## src/rtl/bht_pkg.sv

```systemverilog
//------------------------------------------------------------------------------
// Module   : bht_pkg
// Brief    : Shared defaults, counter encodings and sequencing states for the
//            BHT port arbiter.
// Revision : 1.0
//------------------------------------------------------------------------------
`default_nettype none

package bht_pkg;

    localparam int DEF_IDX_W      = 6;
    localparam int DEF_QDEPTH     = 4;
    localparam int DEF_STARVE_MAX = 8;

    localparam logic [1:0] SNT = 2'b00;
    localparam logic [1:0] WNT = 2'b01;
    localparam logic [1:0] WT  = 2'b10;
    localparam logic [1:0] ST  = 2'b11;

    typedef enum logic [0:0] {
        INIT = 1'b0,
        RUN  = 1'b1
    } seq_state_e;

endpackage

`default_nettype wire

```

## src/rtl/bht_upd_fifo.sv

```systemverilog
//------------------------------------------------------------------------------
// Module   : bht_upd_fifo
// Brief    : Circular queue of pending BHT updates; all slots are exposed so the
//            arbiter can bypass queued values to lookups.
// Revision : 1.0
//------------------------------------------------------------------------------
`default_nettype none

module bht_upd_fifo #(
    parameter int IDX_W  = 6,
    parameter int QDEPTH = 4,
    localparam int PTR_W = $clog2(QDEPTH),
    localparam int CNT_W = PTR_W + 1
) (
    input  logic                         clk,
    input  logic                         rst,
    input  logic                         push_i,
    input  logic [IDX_W-1:0]             push_idx_i,
    input  logic [1:0]                   push_cnt_i,
    input  logic                         pop_i,
    output logic [CNT_W-1:0]             count_o,
    output logic [PTR_W-1:0]             rd_ptr_o,
    output logic [QDEPTH-1:0][IDX_W-1:0] ent_idx_o,
    output logic [QDEPTH-1:0][1:0]       ent_cnt_o,
    output logic [IDX_W-1:0]             head_idx_o,
    output logic [1:0]                   head_cnt_o
);

    logic [PTR_W-1:0]             wr_ptr_q;
    logic [PTR_W-1:0]             rd_ptr_q;
    logic [CNT_W-1:0]             count_q;
    logic [QDEPTH-1:0][IDX_W-1:0] idx_q;
    logic [QDEPTH-1:0][1:0]       cnt_q;

    always_ff @(posedge clk or negedge rst) begin
        if (!rst) begin
            wr_ptr_q <= '0;
            rd_ptr_q <= '0;
            count_q  <= '0;
        end else begin
            if (push_i) wr_ptr_q <= wr_ptr_q + PTR_W'(1);
            if (pop_i)  rd_ptr_q <= rd_ptr_q + PTR_W'(1);
            count_q <= count_q + CNT_W'(push_i) - CNT_W'(pop_i);
        end
    end

    // Payload needs no reset: occupancy alone decides which slots are live.
    always_ff @(posedge clk) begin
        if (push_i) begin
            idx_q[wr_ptr_q] <= push_idx_i;
            cnt_q[wr_ptr_q] <= push_cnt_i;
        end
    end

    assign count_o    = count_q;
    assign rd_ptr_o   = rd_ptr_q;
    assign ent_idx_o  = idx_q;
    assign ent_cnt_o  = cnt_q;
    assign head_idx_o = idx_q[rd_ptr_q];
    assign head_cnt_o = cnt_q[rd_ptr_q];

endmodule

`default_nettype wire

```

## src/rtl/bht_port_arbiter.sv

```systemverilog
//------------------------------------------------------------------------------
// Module   : bht_port_arbiter
// Brief    : Shares one single-port BHT SRAM between fetch lookups and queued
//            counter updates, after an initial sweep writing WNT everywhere.
// Revision : 1.0
//------------------------------------------------------------------------------
`default_nettype none

module bht_port_arbiter
    import bht_pkg::*;
#(
    parameter int IDX_W      = DEF_IDX_W,
    parameter int QDEPTH     = DEF_QDEPTH,
    parameter int STARVE_MAX = DEF_STARVE_MAX
) (
    input  logic                       clk,
    input  logic                       rst,
    input  logic                       lookup_req,
    input  logic [IDX_W-1:0]           lookup_idx,
    output logic                       lookup_gnt,
    output logic                       lookup_valid,
    output logic [1:0]                 lookup_cnt,
    input  logic                       upd_req,
    input  logic [IDX_W-1:0]           upd_idx,
    input  logic [1:0]                 upd_cnt,
    output logic                       upd_ready,
    output logic                       bht_en,
    output logic                       bht_we,
    output logic [IDX_W-1:0]           bht_addr,
    output logic [1:0]                 bht_wdata,
    input  logic [1:0]                 bht_rdata,
    output logic                       init_done,
    output logic [$clog2(QDEPTH):0]    q_count
);

    localparam int PTR_W = $clog2(QDEPTH);
    localparam int CNT_W = PTR_W + 1;
    localparam int SW    = $clog2(STARVE_MAX + 1);

    localparam logic [0:0]       S_INIT   = INIT;
    localparam logic [0:0]       S_RUN    = RUN;
    localparam logic [IDX_W-1:0] LAST_IDX = '1;

    logic [0:0]       state_q, state_d;
    logic [IDX_W-1:0] sweep_q, sweep_d;
    logic [SW-1:0]    starve_q, starve_d;
    logic             valid_q;
    logic             hit_q, hit_d;
    logic [1:0]       hit_cnt_q, hit_cnt_d;

    logic                         w_run, w_init_wr, w_full, w_empty;
    logic                         w_force_drain, w_gnt, w_drain, w_enq;
    logic [PTR_W-1:0]             w_rd_ptr;
    logic [QDEPTH-1:0][IDX_W-1:0] w_ent_idx;
    logic [QDEPTH-1:0][1:0]       w_ent_cnt;
    logic [IDX_W-1:0]             w_head_idx;
    logic [1:0]                   w_head_cnt;

    bht_upd_fifo #(
        .IDX_W  (IDX_W),
        .QDEPTH (QDEPTH)
    ) u_fifo (
        .clk        (clk),
        .rst        (rst),
        .push_i     (w_enq),
        .push_idx_i (upd_idx),
        .push_cnt_i (upd_cnt),
        .pop_i      (w_drain),
        .count_o    (q_count),
        .rd_ptr_o   (w_rd_ptr),
        .ent_idx_o  (w_ent_idx),
        .ent_cnt_o  (w_ent_cnt),
        .head_idx_o (w_head_idx),
        .head_cnt_o (w_head_cnt)
    );

    // Gating with rst keeps every output low while reset is held.
    assign w_run         = rst && (state_q == S_RUN);
    assign w_init_wr     = rst && (state_q == S_INIT);
    assign w_full        = (q_count == CNT_W'(QDEPTH));
    assign w_empty       = (q_count == '0);
    assign w_force_drain = w_full || (starve_q == SW'(STARVE_MAX));
    assign w_gnt         = w_run && lookup_req && !w_force_drain;
    assign w_drain       = w_run && !w_empty && !w_gnt;
    assign upd_ready     = w_run && !w_full;
    assign w_enq         = upd_req && upd_ready;

    always_comb begin
        state_d = state_q;
        sweep_d = sweep_q;
        if (state_q == S_INIT) begin
            sweep_d = sweep_q + IDX_W'(1);
            if (sweep_q == LAST_IDX) state_d = S_RUN;
        end
    end

    always_comb begin
        starve_d = starve_q;
        if (w_drain || w_empty) starve_d = '0;
        else if (w_gnt)         starve_d = starve_q + SW'(1);
    end

    // Walk oldest to youngest so the youngest match wins; a same-cycle enqueue is youngest of all.
    always_comb begin
        hit_d     = 1'b0;
        hit_cnt_d = SNT;
        for (int i = 0; i < QDEPTH; i++) begin
            if ((CNT_W'(i) < q_count) && (w_ent_idx[w_rd_ptr + PTR_W'(i)] == lookup_idx)) begin
                hit_d     = 1'b1;
                hit_cnt_d = w_ent_cnt[w_rd_ptr + PTR_W'(i)];
            end
        end
        if (w_enq && (upd_idx == lookup_idx)) begin
            hit_d     = 1'b1;
            hit_cnt_d = upd_cnt;
        end
    end

    always_ff @(posedge clk or negedge rst) begin
        if (!rst) begin
            state_q   <= S_INIT;
            sweep_q   <= '0;
            starve_q  <= '0;
            valid_q   <= 1'b0;
            hit_q     <= 1'b0;
            hit_cnt_q <= SNT;
        end else begin
            state_q  <= state_d;
            sweep_q  <= sweep_d;
            starve_q <= starve_d;
            valid_q  <= w_gnt;
            if (w_gnt) begin
                hit_q     <= hit_d;
                hit_cnt_q <= hit_cnt_d;
            end
        end
    end

    assign lookup_gnt   = w_gnt;
    assign lookup_valid = valid_q;
    assign lookup_cnt   = !valid_q ? SNT : (hit_q ? hit_cnt_q : bht_rdata);
    assign init_done    = w_run;

    assign bht_en    = w_init_wr || w_gnt || w_drain;
    assign bht_we    = w_init_wr || w_drain;
    assign bht_addr  = w_init_wr ? sweep_q : (w_drain ? w_head_idx : (w_gnt ? lookup_idx : '0));
    assign bht_wdata = w_init_wr ? WNT : (w_drain ? w_head_cnt : SNT);

endmodule

`default_nettype wire

```

## config.mk

```make
export PLATFORM = asap7
export DESIGN_NAME = bht_port_arbiter
export DESIGN_NICKNAME = d
export VERILOG_FILES = /design/src/rtl/bht_pkg.sv /design/src/rtl/bht_upd_fifo.sv /design/src/rtl/bht_port_arbiter.sv
export SDC_FILE = /design/constraint.sdc
export NUM_CORES = 1
export LEC_CHECK = 0
export BUFFER_PORTS_ARGS = -buffer_cell BUFx2_ASAP7_75t_R
export CAP_MARGIN = 5
export CORE_AREA = 1 1 12.2 12.4
export CORNER = WC
export DETAILED_ROUTE_END_ITERATION = 16
export DIE_AREA = 0 0 13.2 13.4
export GPL_ROUTABILITY_DRIVEN = 0
export GPL_TIMING_DRIVEN = 0
export PLACE_DENSITY = 0.69
export SYNTH_ARGS = -nofsm -noshare
export SYNTH_HDL_FRONTEND = slang
export SYNTH_SLANG_ARGS = --single-unit
```

## constraint.sdc

```tcl
# times in ps, capacitances in fF
create_clock -name clk -period 675 [get_ports clk]
set_input_delay 33.75 -clock clk [delete_from_list [all_inputs] [get_ports clk]]
set_output_delay 33.75 -clock clk [all_outputs]
set_load 1 [all_outputs]
```

======== After elaboration in Yosys (flattened, before gate mapping) ========
Index checks and enable logic that the tools add are counted.
storage, ports and cells
  word-level logic and storage cells ...... 112
  register bits after elaboration ......... 54
  bits of input ports ..................... 20
  output and inout port bits .............. 19
operators by class
  equality and inequality tests ........... 8
  $lt $le $gt $ge ......................... 10
  multiplexer cells ....................... 43
  bitwise operators ....................... 1
  reduce and logical (&&, ||, !) cells .... 25
  add/sub/neg operators ................... 8
operators by type and width
  kind                                                 count
  binary-select mux 6 bit (select 2 bit)               4
  two-way mux 6 bit                                    8
  == test 6 bit                                        5
  two-way mux 2 bit                                    14
  bitwise mux 24 bit                                   1
  binary-select mux 2 bit (select 2 bit)               4
  < comparator 2 x 3 -> 1 bit (second input constant)  5
  logical AND 1 bit                                    14
  demux 6 bit (select 2 bit)                           1
  bitwise mux 8 bit                                    1
  two-way mux 4 bit                                    2
  two-way mux 1 bit                                    7
  adder 6 x 1 -> 6 bit (second input constant)         1
  == test 6 bit (second input constant)                1
  < comparator 1 x 3 -> 1 bit (first input constant)   2
  < comparator 2 x 3 -> 1 bit (first input constant)   2
  logical OR 1 bit                                     5
  adder 2 x 1 -> 2 bit (second input constant)         2
  adder 2 bit (second input constant)                  2
  adder 4 x 1 -> 4 bit (second input constant)         1
  demux 2 bit (select 2 bit)                           1
  == test 4 bit (second input constant)                1
  logical NOT 1 bit                                    4
  adder 3 x 1 -> 3 bit                                 1
  other kinds (6)                                      6

======== Longest topological paths before layout ========
Gate-level depths: netlist of run 1.
  depth after elaboration ................. 9
  mapped depth ............................ 11
  mapped depth without buffers ............ 10

======== Hierarchy ========
Synthesis of run 1 repeated with hierarchy kept, for this count alone.
unflattened totals
  cell total of the unflattened synthesis .. 533
  area, all modules ....................... 63.248 um2
modules (own cells, without submodules)
  module            area an instance (um2)  sequential area each (um2)  instances  cells an instance
  bht_port_arbiter  35.881                  5.686                       1          316
  bht_upd_fifo      27.367                  11.985                      1          217

======== Least setup slack after synthesis of run 1 ========
No wires, ideal clock.
  kind .................................... reg2reg
  start ................................... register state_q
  end ..................................... register u_fifo.count_q[2], in the netlist u_fifo.count_o[2]
  path slack .............................. 23.7 ps
  library setup time ...................... 34.7 ps
  arrival time ............................ 616.7 ps
  path buffers ............................ 1
  clock period less this slack ............ 651.3 ps
  stages on the path, launching flop included .. 12
  required time ........................... 640.3 ps
  path through ............................ DFFASRHQNx1 > INVx1 > OA211x2 > BUFx2 > NAND2x1 > OR2x2 > AND3x1 > XNOR2x2 > AND2x2 > FAx1 > XNOR2x2 > XNOR2x2
between the ends
  elaborated cells between the ends (all ways) .. 10
  those cells by class .................... add/sub (2); reduce/logical (8)
RTL lines
  element                    RTL line                 source
  start, declared            bht_port_arbiter.sv:44   logic [0:0] state_q, state_d;
  start signal, assigned     bht_port_arbiter.sv:128  state_q <= state_d;
  logical AND 1 bit          bht_port_arbiter.sv:78   assign w_run = rst && (state_q == S_RUN);
  logical AND 1 bit          bht_port_arbiter.sv:85   assign upd_ready = w_run && !w_full;
  net upd_ready              bht_port_arbiter.sv:26   output logic upd_ready,
  logical AND 1 bit          bht_port_arbiter.sv:86   assign w_enq = upd_req && upd_ready;
  adder 3 x 1 -> 3 bit       bht_upd_fifo.sv:43       count_q <= count_q + CNT_W'(push_i) - CNT_W'(pop_i);
  subtractor 3 x 1 -> 3 bit  bht_upd_fifo.sv:43
  end signal, assigned       bht_upd_fifo.sv:43
  end, declared              bht_upd_fifo.sv:31       logic [CNT_W-1:0] count_q;
The timed path passes the listed nets, and every way through them passes these cells.
A chain may end at the register's enable or synchronous reset.

======== Worst setup path in the final report of run 1 ========
  start ................................... register state_q
  end ..................................... register u_fifo.count_q[2], in the netlist u_fifo.count_o[2]
between the ends
  word-level cells in the longest chain between the ends .. 6
  elaborated cells between the ends (all ways) .. 10
  those cells by class .................... add/sub (2); reduce/logical (8)
ends and longest elaborated chain
  element                                                                       RTL line
  logical AND 1 bit (*)                                                         bht_port_arbiter.sv:78
  parallel branches: the longest is 4 deep, another holds adder 3 x 1 -> 3 bit  --
  subtractor 3 x 1 -> 3 bit (*)                                                 bht_upd_fifo.sv:43
Mark *: on every way between the ends.

==> results of run 1 <==
[per-stage QoR]
stage | power, mW | area (sq um) | worst slack, ps | utilization (%) | hold WS, ps
floorplan | 0.0763 | 62.1 | 23.7 | - | 5.50
global placement | 0.0803 | 66.9 | -31.8 | 54.3 | 70.8
detailed placement | 0.0804 | 66.9 | -34.4 | 54.3 | 72.9
CTS | 0.119 | 68.6 | 3.67 | 55.7 | 3.76
global route | 0.122 | 68.6 | 4.28 | 55.7 | 1.77
finish | 0.119 | 68.6 | 25.1 | 55.7 | 4.79
[worst min-delay path, stage by stage]
cell and delay (ps):
BUFx2 23, BUFx2 34, NOR2x1 19, AOI21x1 12
[registers in the layout, indices dropped and copies added (netlist names)]
| signal | count |
|---|---|
| u_fifo.rd_ptr_o | 2 |
| u_fifo.wr_ptr_q | 2 |
| u_fifo.ent_cnt_o | 8 |
| lookup_valid | 1 |
| hit_cnt_q | 2 |
| hit_q | 1 |
| state_q | 1 |
| sweep_q | 6 |
| starve_q | 4 |
| u_fifo.ent_idx_o | 24 |
| u_fifo.count_o | 3 |
[cells by family after synthesis]
kind of cell | Yosys count
xor gates and xnor gates | 38
adders and majority gates | 1
and+or+nand+nor | 144
buffers and inverters | 74
other | 1
AOI/OAI and AO/OA | 165
DFF | 54
[final cells by class]
cell class / instances / area share, %
tie cells: 22 / 1.40
plain buffers: 36 / 4.66
clock buffers: 5 / 0.744
repair buffers: 44 / 4.68
multi-input cells: 348 / 56.3
well taps: 82 / 3.49
clock inverters: 3 / 0.446
inverters: 38 / 2.49
flip-flops and latches: 54 / 25.8
[power by group through the flow]
stage               registers (mW)  logic [mW]  clock network (mW)
finish                      0.0641      0.0145              0.0402
global route                0.0641      0.0152              0.0427
CTS                         0.0640      0.0145              0.0406
detailed placement          0.0667      0.0137                   0
global placement            0.0667      0.0136                   0
floorplan                   0.0667     0.00966                   0
[worst max-delay path by stage]
stage                                        to
floorplan           u_fifo.count_o[2]$_DFF_PN0_
global placement    u_fifo.count_o[2]$_DFF_PN0_
detailed placement  u_fifo.count_o[2]$_DFF_PN0_
CTS                                 bht_addr[1]
global route        u_fifo.count_o[2]$_DFF_PN0_
finish              u_fifo.count_o[2]$_DFF_PN0_
[cell usage after synthesis (2+ instances only)]
cell type / count / area [sq um]
AO21x1: 46 / 4.02
NAND2x1: 43 / 3.76
INVx1: 37 / 1.62
OA21x2: 35 / 3.57
XNOR2x2: 33 / 5.29
DFFHQNx1: 32 / 9.33
AND2x2: 31 / 2.71
BUFx2: 30 / 2.19
OA211x2: 23 / 2.68
DFFASRHQNx1: 22 / 8.34
NOR2x1: 19 / 1.66
OR3x1: 15 / 1.31
OAI21x1: 12 / 1.40
AOI21x1: 11 / 1.28
AOI211x1: 10 / 1.75
AND3x1: 9 / 0.787
AND4x1: 8 / 0.816
OR2x2: 8 / 0.700
AO222x2: 6 / 1.05
AO211x2: 5 / 1.17
XOR2x2: 5 / 0.802
AO22x1: 4 / 0.525
AOI22x1: 4 / 0.583
AND5x1: 3 / 0.350
AO32x1: 3 / 0.350
AND2x4: 2 / 0.292
AO21x2: 2 / 0.204
BUFx12f: 2 / 0.525
BUFx4f: 2 / 0.233
OA22x2: 2 / 0.292
OR4x1: 2 / 0.204
OR5x1: 2 / 0.233
[repair_timing]
action	4_1_cts	5_1_grt
setup buffers	2	0
endpoints found under the hold margin	54	0
hold buffers	10	0
resized for setup	0	2
setup endpoints to repair	11	9
pin swaps	0	0
[per-layer routing]
layer	vias to the layer above	GRT usage, %	wire [um]
M3	234	19.6	663
M5	0	1.97	30
M4	27	1.94	95
M2	2477	21.4	537
M7	-	0	0
M1	1776	-	-
M6	0	0	0
[cell usage in the layout (no fill, tap or decap), drive strengths merged, types with 3 or more instances in the layout]
cell       Yosys  routed
AND2          33      33
AND3           9       9
AND4           8       8
AND5           3       3
AO21          48      48
AO211          5       5
AO22           4       4
AO222          6       6
AO32           3       3
AOI21         11      11
AOI211        10      10
AOI22          4       4
BUF           36      85
DFFASRHQN     22      22
DFFHQN        32      32
INV           38      41
NAND2         43      43
NOR2          19      19
OA21          35      35
OA211         23      23
OAI21         12      12
OR2            8       8
OR3           15      15
TIEHI          1      22
XNOR2         33      33
XOR2           5       5
==> reports/metrics.csv, run 1 <==
metric,value,unit
power.switching,34.1,uW
yosys_most_used_dff,DFFHQNx1,
grt_start_max_net_pins,23,
synth-xor-area-share,9.95,%
synth_fa_ha_area_share,0.333,%
hpwl,1080,um
min_period,650,ps
path_clk_slew,52,ps
status,finished clean,
p_clk_share,33.8,%
die_area,177,sq um
critPathArrivalTime,717,ps
cp_top_family,simple AND/OR/NAND/NOR gates,
seq_area,17.7,sq um
wire_per_inst,2.10,um
rows,41,
finalHoldViolCount,0,
drive_gt1_share,44.0,%
fp.dieW,13.2,um
crit_buf_inv,2,
powerDensity,1730,nW/um^2
r2r_end,u_fifo.count_o[2]$_DFF_PN0_,
dp.cells,612,
start_util,49.7,%
synthToLayoutAreaGrowth,12.0,%
synth_cells,477,
timing.rr.start,state_q$_DFF_PN0_,
seqPwrFrac,53.9,%
skew,7.36,ps
crit_top_cell,XNOR2x2,
post-route-period-util,96.3,%
end_kind,flop,
clock_path_buffers,2,
clock_sinks,54,
p_leak,952,nW
p_int,83.7,uW
crit_path_max_fanout,6,
num_vias,4514,
die_height,13.4,um
routed_wl,1330,um
yosys_warnings,1,
slew_headroom,51.6,%
grt_pass1_vias,4189,
htree_levels,2,
p_comb_share,12.2,%
ys_ff_latch,54,
fin_cells,632,
syn_area,61.2,sq um
syn_avg_cell_area,0.128,sq um
finalNetCount,570,
critPathMaxStageDelay,100,ps
core_area,123,sq um
hold_depth,4,
ant_nets,0,
drt_iter0_drc,151,
maxCapViolCount,0,
whs_endpoint,u_fifo.ent_idx_o[8]$_DFFE_PP_,
crit_type,reg -> reg,
hold_class,in -> reg,
ioPinCount,39,
critPathLaunch,state_q$_DFF_PN0_,
first_pass_iters,3,
nFillCells,675,
fmax,1.54,GHz
crit_slowest_cell,DFFASRHQNx1,
ys_types,41,
cp_num_cells,11,
grt_first_pass_wirelength,2110,um
tritoncts,done,
portBuffers,32,
multiInputGateArea,38.6,sq um
synth_comb_area_leader,compound AO/OA/AOI/OAI gates,
async_reset_ff_share,40.7,%
post-route-drc-count,0,
startpoint_type,flop,
antenna_cells,0,
worst_pin_slew,155,ps
gr-total-overflow,0,
setup_viol,0,
cp_cell_sequence,INVx1 -> OA211x2 -> BUFx2 -> NAND2x1 -> OR2x2 -> AND3x2 -> XNOR2x2 -> AND2x2 -> FAx1 -> XNOR2x2 -> XNOR2x2,
r2r_setup_slack,25,ps
synth_seq_area_share,28.9,%
grt_use_total,9.27,%
cts_made_buffers,5,
required,742,ps
rsz0062_at_grt,no,
rr_worst_depth,11,
hp-start,upd_idx[2],
synthSimpleGateAreaFrac,21.5,%
maxSlewViolCount,0,
switching_share,28.7,%
finalSetupTns,0,ps
peakVddDrop,1.25,mV
clock_latency,90,ps
synth_compound_area_share,31.3,%
clock-root-buffer,BUFx4,
viasPerCell,7.14,
Note: power is estimated with default switching activity, not from simulation.
==> run 2: changes to the inputs <==
--- a/config.mk
+++ b/config.mk
@@ -7,13 +7,13 @@
 export LEC_CHECK = 0
 export BUFFER_PORTS_ARGS = -buffer_cell BUFx2_ASAP7_75t_R
 export CAP_MARGIN = 5
-export CORE_AREA = 1 1 12.2 12.4
+export CORE_AREA = 1 1 11.7 11.9
 export CORNER = WC
 export DETAILED_ROUTE_END_ITERATION = 16
-export DIE_AREA = 0 0 13.2 13.4
+export DIE_AREA = 0 0 12.7 12.9
 export GPL_ROUTABILITY_DRIVEN = 0
 export GPL_TIMING_DRIVEN = 0
-export PLACE_DENSITY = 0.69
+export PLACE_DENSITY = 0.74
 export SYNTH_ARGS = -nofsm -noshare
 export SYNTH_HDL_FRONTEND = slang
 export SYNTH_SLANG_ARGS = --single-unit
==> run 2 against run 1 <==
Effect of this change: highest routed layer unchanged; critical path type unchanged; largest power group unchanged; count of clock-buffer cells in the layout is 1 higher; core utilization is 4.3 points higher; final cell count is 0.16% lower.
==> reports/metrics.csv, run 2 (same netlist as run 1, synthesis figures left out) <==
metric,value,unit,change
status,finished clean,,
maxSlewViolCount,0,,unchanged
grt_pass1_vias,4188,,-0.024%
maxCapViolCount,0,,unchanged
crit_type,reg -> reg,,
synthToLayoutAreaGrowth,12.5,%,
p_clk_share,38.3,%,+4.5 points
seqPwrFrac,50.2,%,-3.7 points
routed_wl,1350,um,+1.8%
grt_use_total,10.0,%,+0.76 points
rr_worst_depth,11,,unchanged
clock_latency,90,ps,about the same
start_util,53.3,%,+3.6 points
ioPinCount,39,,unchanged
viasPerCell,7.29,,+2.1%
rsz0062_at_grt,no,,
hpwl,1090,um,+0.97%
power.switching,32.4,uW,-5.0%
wire_per_inst,2.14,um,+2.0%
min_period,656,ps,+6.54 ps
first_pass_iters,4,,+1
cts_made_buffers,5,,unchanged
hold_class,in -> reg,,
worst_pin_slew,150,ps,-5.03 ps
die_height,12.9,um,-3.7%
largest_reg_flops,24,,unchanged
rows,40,,-2.4%
r2r_setup_slack,19,ps,-7 ps
required,744,ps,about the same
peakVddDrop,1.21,mV,-2.9%
timing.critical_path.to,u_fifo.count_o[2]$_DFF_PN0_,,
switching_share,25.4,%,-3.3 points
num_vias,4600,,+1.9%
finalHoldViolCount,0,,unchanged
p_int,94.1,uW,+12%
p_leak,961,nW,+0.91%
htree_levels,2,,unchanged
drive_gt1_share,43.9,%,-0.080 points
critPathArrivalTime,725,ps,+8 ps
post-route-period-util,97.2,%,+0.97 points
p_comb_share,11.4,%,-0.8 points
r2r_end,u_fifo.count_o[2]$_DFF_PN0_,,
fp.dieW,12.7,um,-3.8%
slew_headroom,53.1,%,+1.6 points
design_area,68.9,sq um,+0.45%
clock-root-buffer,BUFx4,,
crit_path_max_fanout,6,,unchanged
timing.rr.start,state_q$_DFF_PN0_,,
portBuffers,32,,unchanged
fmax,1.52,GHz,-1.0%
tritoncts,done,,
gr-total-overflow,0,,unchanged
dpl-instance-area,66.8,sq um,about the same
hold_slack,7.46,ps,+2.67 ps
grt_first_pass_wirelength,2100,um,-0.14%
critPathLaunch,state_q$_DFF_PN0_,,
nFillCells,609,,-9.8%
path_clk_slew,50,ps,-2 ps
hold_depth,3,,-1
antenna_cells,0,,unchanged
layout_common_cells,"BUFx2, AO21x1, NAND2x1",,
ant_nets,0,,unchanged
clock_path_buffers,2,,unchanged
drt_iter0_drc,121,,-20%
die_area,164,sq um,-7.4%
startpoint_type,flop,,
setup_viol,0,,unchanged
layout_commonest_cell,BUFx2,,
post-route-drc-count,0,,unchanged
end_kind,flop,,
core_area,115,sq um,-6.7%
skew,7.98,ps,+0.618 ps
seq_area,17.7,sq um,unchanged
clock_sinks,54,,unchanged
powerDensity,1850,nW/um^2,+6.9%
multiInputGateArea,38.6,sq um,about the same
grt_start_max_net_pins,23,,unchanged
finalNetCount,571,,+0.18%
run 2: cell type report:
class,count,area share [%]
multi-input combinational,348,56.1
sequential,54,25.7
timing repair buffer,45,4.76
buffer,36,4.63
tap,80,3.39
inverter,38,2.48
tie,22,1.40
clock buffer,6,1.38
clock inverter,2,0.254
run 2: worst min path at each step:
stage                                     endpoint  slack [ps]  startpoint
floorplan                 hit_cnt_q[0]$_DFFE_PN0P_           6         rst
global placement    u_fifo.wr_ptr_q[0]$_DFFE_PN0P_          69         rst
detailed placement  u_fifo.wr_ptr_q[0]$_DFFE_PN0P_          70         rst
CTS                  u_fifo.ent_idx_o[3]$_DFFE_PP_           6  upd_idx[3]
global route         u_fifo.ent_idx_o[4]$_DFFE_PP_           3  upd_idx[4]
finish               u_fifo.ent_idx_o[3]$_DFFE_PP_           7  upd_idx[3]
run 2: critical path, stage by stage (launching register included):
cell	delay, ps
DFFASRHQNx1	97
INVx1	34
OA211x2	62
BUFx2	40
NAND2x1	35
OR2x2	54
AND3x1	67
XNOR2x2	69
AND2x2	33
FAx1	34
XNOR2x2	65
XNOR2x2	42
run 2: layer usage:
metal | routed length [um] | track usage (%) | vias up
M3 | 698 | 21.4 | 247
M4 | 110 | 2.07 | 25
M7 | 0 | 0 | -
M2 | 515 | 23.1 | 2550
M5 | 25 | 1.99 | 0
M1 | - | - | 1778
M6 | 0 | 0 | 0
run 2: metrics by stage:
stage / utilization (%) / cells / setup slack (ps) / setup TNS [ps] / power [mW]
floorplan: - / 498 / 23.7 / 0 / 0.0763
global placement: 58.1 / 610 / -14.7 / -14.7 / 0.0802
detailed placement: 58.1 / 610 / -19.1 / -19.1 / 0.0803
CTS: 59.9 / 630 / 9.00 / 0 / 0.128
global route: 60.0 / 631 / 2.80 / 0 / 0.131
finish: 60.0 / 631 / 18.6 / 0 / 0.127
run 2: what timing repair did:
action                     in CTS  in global routing
gates resized for setup         0                  1
hold buffers                   10                  0
setup endpoints to repair       9                  7
setup buffers                   2                  1
pin swaps                       0                  0
hold endpoints to repair       54                  0
run 2: power by group through the flow:
| stage | sequential (mW) | combinational [mW] | clock (mW) |
|---|---|---|---|
| after global routing | 0.0641 | 0.0151 | 0.0518 |
| after CTS | 0.0640 | 0.0144 | 0.0494 |
| final | 0.0640 | 0.0146 | 0.0488 |
| after global placement | 0.0667 | 0.0136 | 0 |
| after floorplan | 0.0667 | 0.00966 | 0 |
| after detailed placement | 0.0667 | 0.0137 | 0 |
==> run 3: changes to the inputs <==
--- a/config.mk
+++ b/config.mk
@@ -5,15 +5,16 @@
 export SDC_FILE = /design/constraint.sdc
 export NUM_CORES = 1
 export LEC_CHECK = 0
+export ABC_AREA = 1
 export BUFFER_PORTS_ARGS = -buffer_cell BUFx2_ASAP7_75t_R
 export CAP_MARGIN = 5
-export CORE_AREA = 1 1 11.7 11.9
+export CORE_AREA = 1 1 12.8 13
 export CORNER = WC
 export DETAILED_ROUTE_END_ITERATION = 16
-export DIE_AREA = 0 0 12.7 12.9
+export DIE_AREA = 0 0 13.8 14
 export GPL_ROUTABILITY_DRIVEN = 0
 export GPL_TIMING_DRIVEN = 0
-export PLACE_DENSITY = 0.74
+export PLACE_DENSITY = 0.73
 export SYNTH_ARGS = -nofsm -noshare
 export SYNTH_HDL_FRONTEND = slang
 export SYNTH_SLANG_ARGS = --single-unit
==> run 3 against run 2 <==
Effect of this change: area after synthesis up 22%; worst setup slack better by 18 ps; via count up 21%; first-iteration DRC count down 50%; count of clock-buffer cells in the layout down 1; clock power down 19%; clock skew about the same; register-to-register slack better by 63 ps; synthesized cell count up 35%; critical path depth unchanged; sequential share of layout area down 4.1 points; worst hold slack worse by 0.58 ps; critical path type is now reg -> out.
==> reports/metrics.csv, run 3 <==
metric,value,unit,change
synth_seq_area_share,23.6,%,-5.2 points
worst_pin_slew,152,ps,+2.49 ps
crit_buf_inv,5,,+3
grt_pass1_vias,5244,,+25%
maxCapViolCount,0,,unchanged
antenna_cells,0,,unchanged
r2r_setup_slack,82,ps,+63 ps
startpoint_type,flop,,
dr_wl_m4,120,um,+9.1%
hp-start,upd_idx[3],,
end_kind,output port,,
cp_top_family,simple AND/OR/NAND/NOR gates,,
path_clk_slew,49,ps,about the same
finalHoldViolCount,0,,unchanged
grt_start_max_net_pins,23,,unchanged
critPathArrivalTime,605,ps,-120 ps
gr-total-overflow,0,,unchanged
cts_setup_buffers,0,,-2
layout_commonest_cell,NOR2x1,,
peakVddDrop,0.792,mV,-35%
rr_worst_depth,12,,+1
clock_path_buffers,2,,unchanged
ys_ff_latch,54,,unchanged
layout_common_cells,"NOR2x1, NAND2x1, AOI21x1",,
async_reset_ff_share,40.7,%,unchanged
wire_per_inst,2.05,um,-4.3%
clock_latency,92,ps,+2 ps
r2r_end,u_fifo.count_o[1]$_DFF_PN0_,,
routed_wl,1640,um,+21%
maxSlewViolCount,0,,unchanged
drive_gt1_share,23.7,%,-20 points
dpl_worst_slack,80.8,ps,+99.8 ps
syn_area,74.7,sq um,+22%
min_period,639,ps,-17.9 ps
critPathMaxStageDelay,130,ps,+33 ps
ioPinCount,39,,unchanged
synth_most_common_cell,NOR2x1,,
tritoncts,done,,
synthToLayoutAreaGrowth,9.85,%,
whs_endpoint,u_fifo.ent_idx_o[9]$_DFFE_PP_,,
portBuffers,32,,unchanged
route.m3.wl,818,um,+17%
ant_nets,0,,unchanged
crit_path_max_fanout,10,,+4
finalNetCount,733,,+28%
p_leak,1130,nW,+18%
clock_sinks,54,,unchanged
yosys_most_used_dff,DFFHQNx1,,
syn_avg_cell_area,0.116,sq um,-9.3%
dp.cells,783,,+28%
yosys_warnings,1,,unchanged
grt_use_total,10.5,%,+0.48 points
hpwl,1330,um,+22%
crit_slowest_cell,DFFASRHQNx1,,
postCtsHoldBufs,10,,unchanged
num_vias,5551,,+21%
die_area,193,sq um,+18%
rows,44,,+10%
hold_class,in -> reg,,
core_area,140,sq um,+22%
routedLengthm2,643,um,+25%
synth_common_cells,"NOR2x1, NAND2x1, AOI21x1",,
skew,8.00,ps,+0.0148 ps
slew_headroom,52.4,%,-0.78 points
crit_type,reg -> out,,
status,finished clean,,
powerDensity,1450,nW/um^2,-22%
first_pass_iters,4,,unchanged
yosysTopAreaCellShare,12.5,%,-2.8 points
fin_cells,801,,+27%
fmax,1.57,GHz,+2.8%
setup_ws,36.5,ps,+17.9 ps
rsz0062_at_grt,no,,
viasPerCell,6.93,,-4.9%
setup_viol,0,,unchanged
cts_made_buffers,5,,unchanged
timing.rr.start,u_fifo.count_o[2]$_DFF_PN0_,,
cp_cell_sequence,INVx2 -> AND3x1 -> INVx1 -> NAND2x1 -> NOR2x1 -> INVx2 -> NAND2x1 -> NOR2x1 -> BUFx2 -> AO21x1 -> BUFx2,,
required,641,ps,-102 ps
synth_cells,642,,+35%
finalSetupTns,0,ps,unchanged
post-route-drc-count,0,,unchanged
post-route-period-util,94.6,%,-2.7 points
cts-resized-gates,0,,unchanged
largest_reg_flops,24,,unchanged
synth_area_leaders,"DFFHQNx1, NOR2x1, DFFASRHQNx1, NAND2x1, AOI21x1",,
hold_depth,3,,unchanged
ys_types,34,,-17%
drt_iter0_drc,61,,-50%
clock-root-buffer,BUFx4,,
grt_first_pass_wirelength,2570,um,+22%
fp.dieW,13.8,um,+8.7%
synth_area_leader_cell,DFFHQNx1,,
nFillCells,757,,+24%
die_height,14,um,+8.5%
start_util,53.4,%,+0.14 points
htree_levels,2,,unchanged
## run 3: how the worst max path moves through the flow
stage,startpoint,to,cells past startpoint
3_3_place_gp,u_fifo.count_o[2]$_DFF_PN0_,u_fifo.count_o[1]$_DFF_PN0_,12
4_1_cts,u_fifo.count_o[2]$_DFF_PN0_,bht_en,13
5_1_grt,u_fifo.count_o[2]$_DFF_PN0_,bht_en,13
2_1_floorplan,u_fifo.count_o[2]$_DFF_PN0_,u_fifo.count_o[1]$_DFF_PN0_,12
3_5_place_dp,u_fifo.count_o[2]$_DFF_PN0_,u_fifo.count_o[1]$_DFF_PN0_,12
6_report,u_fifo.count_o[2]$_DFF_PN0_,bht_addr[5],11
## run 3: tightest hold or removal path, delay by kind of cell
kind                   cells  cell delay (ps)
buffers and inverters      2               56
AO/OA/AOI/OAI              1               33
## run 3: logic make-up (layout without fill, tap and decap cells)
| group | after synthesis | in the layout | share of synthesized area, % |
|---|---|---|---|
| other cells | 1 | 22 | 0.0585 |
| xor+xnor | 19 | 19 | 4.10 |
| simple gates | 282 | 282 | 35.9 |
| buf+inv | 99 | 149 | 9.27 |
| fa+ha+maj | 1 | 1 | 0.273 |
| compound gates | 186 | 186 | 26.8 |
| flops | 54 | 54 | 23.6 |
## run 3: layout make-up
cell class	count	area, sq um	share of cell area [%]
well taps	88	2.57	3.13
flip-flops and latches	54	17.7	21.5
tie cells	22	0.962	1.17
multi-input cells	488	50.1	61.0
clock buffers	5	0.510	0.622
plain buffers	35	4.02	4.90
clock inverters	3	0.306	0.373
inverters	64	2.90	3.53
repair buffers	42	3.06	3.73
## run 3: routing by layer
layer,up-vias,part of all wire (%),global-route usage [%]
M7,-,0,0
M6,0,0,0
M5,0,3.5,2.99
M4,49,7.3,1.83
M3,283,50,22.5
M2,3034,39,23.5
M1,2185,-,-
## run 3: metrics by stage
| stage | power, mW | hold WS, ps | util [%] | instance area [sq um] |
|---|---|---|---|---|
| after floorplan | 0.0770 | 5.50 | - | 75.6 |
| after global placement | 0.0814 | 73.6 | 57.6 | 80.5 |
| after detailed placement | 0.0816 | 76.3 | 57.6 | 80.5 |
| after CTS | 0.119 | 5.15 | 58.7 | 82.1 |
| after global routing | 0.122 | 2.35 | 58.7 | 82.1 |
| final | 0.119 | 6.88 | 58.7 | 82.1 |
## run 3: power breakdown
part / total (mW) / internal, mW / switching [mW]
logic: 0.0161 / 0.00583 / 0.00936
clock network: 0.0393 / 0.0129 / 0.0263
registers: 0.0636 / 0.0634 / 0
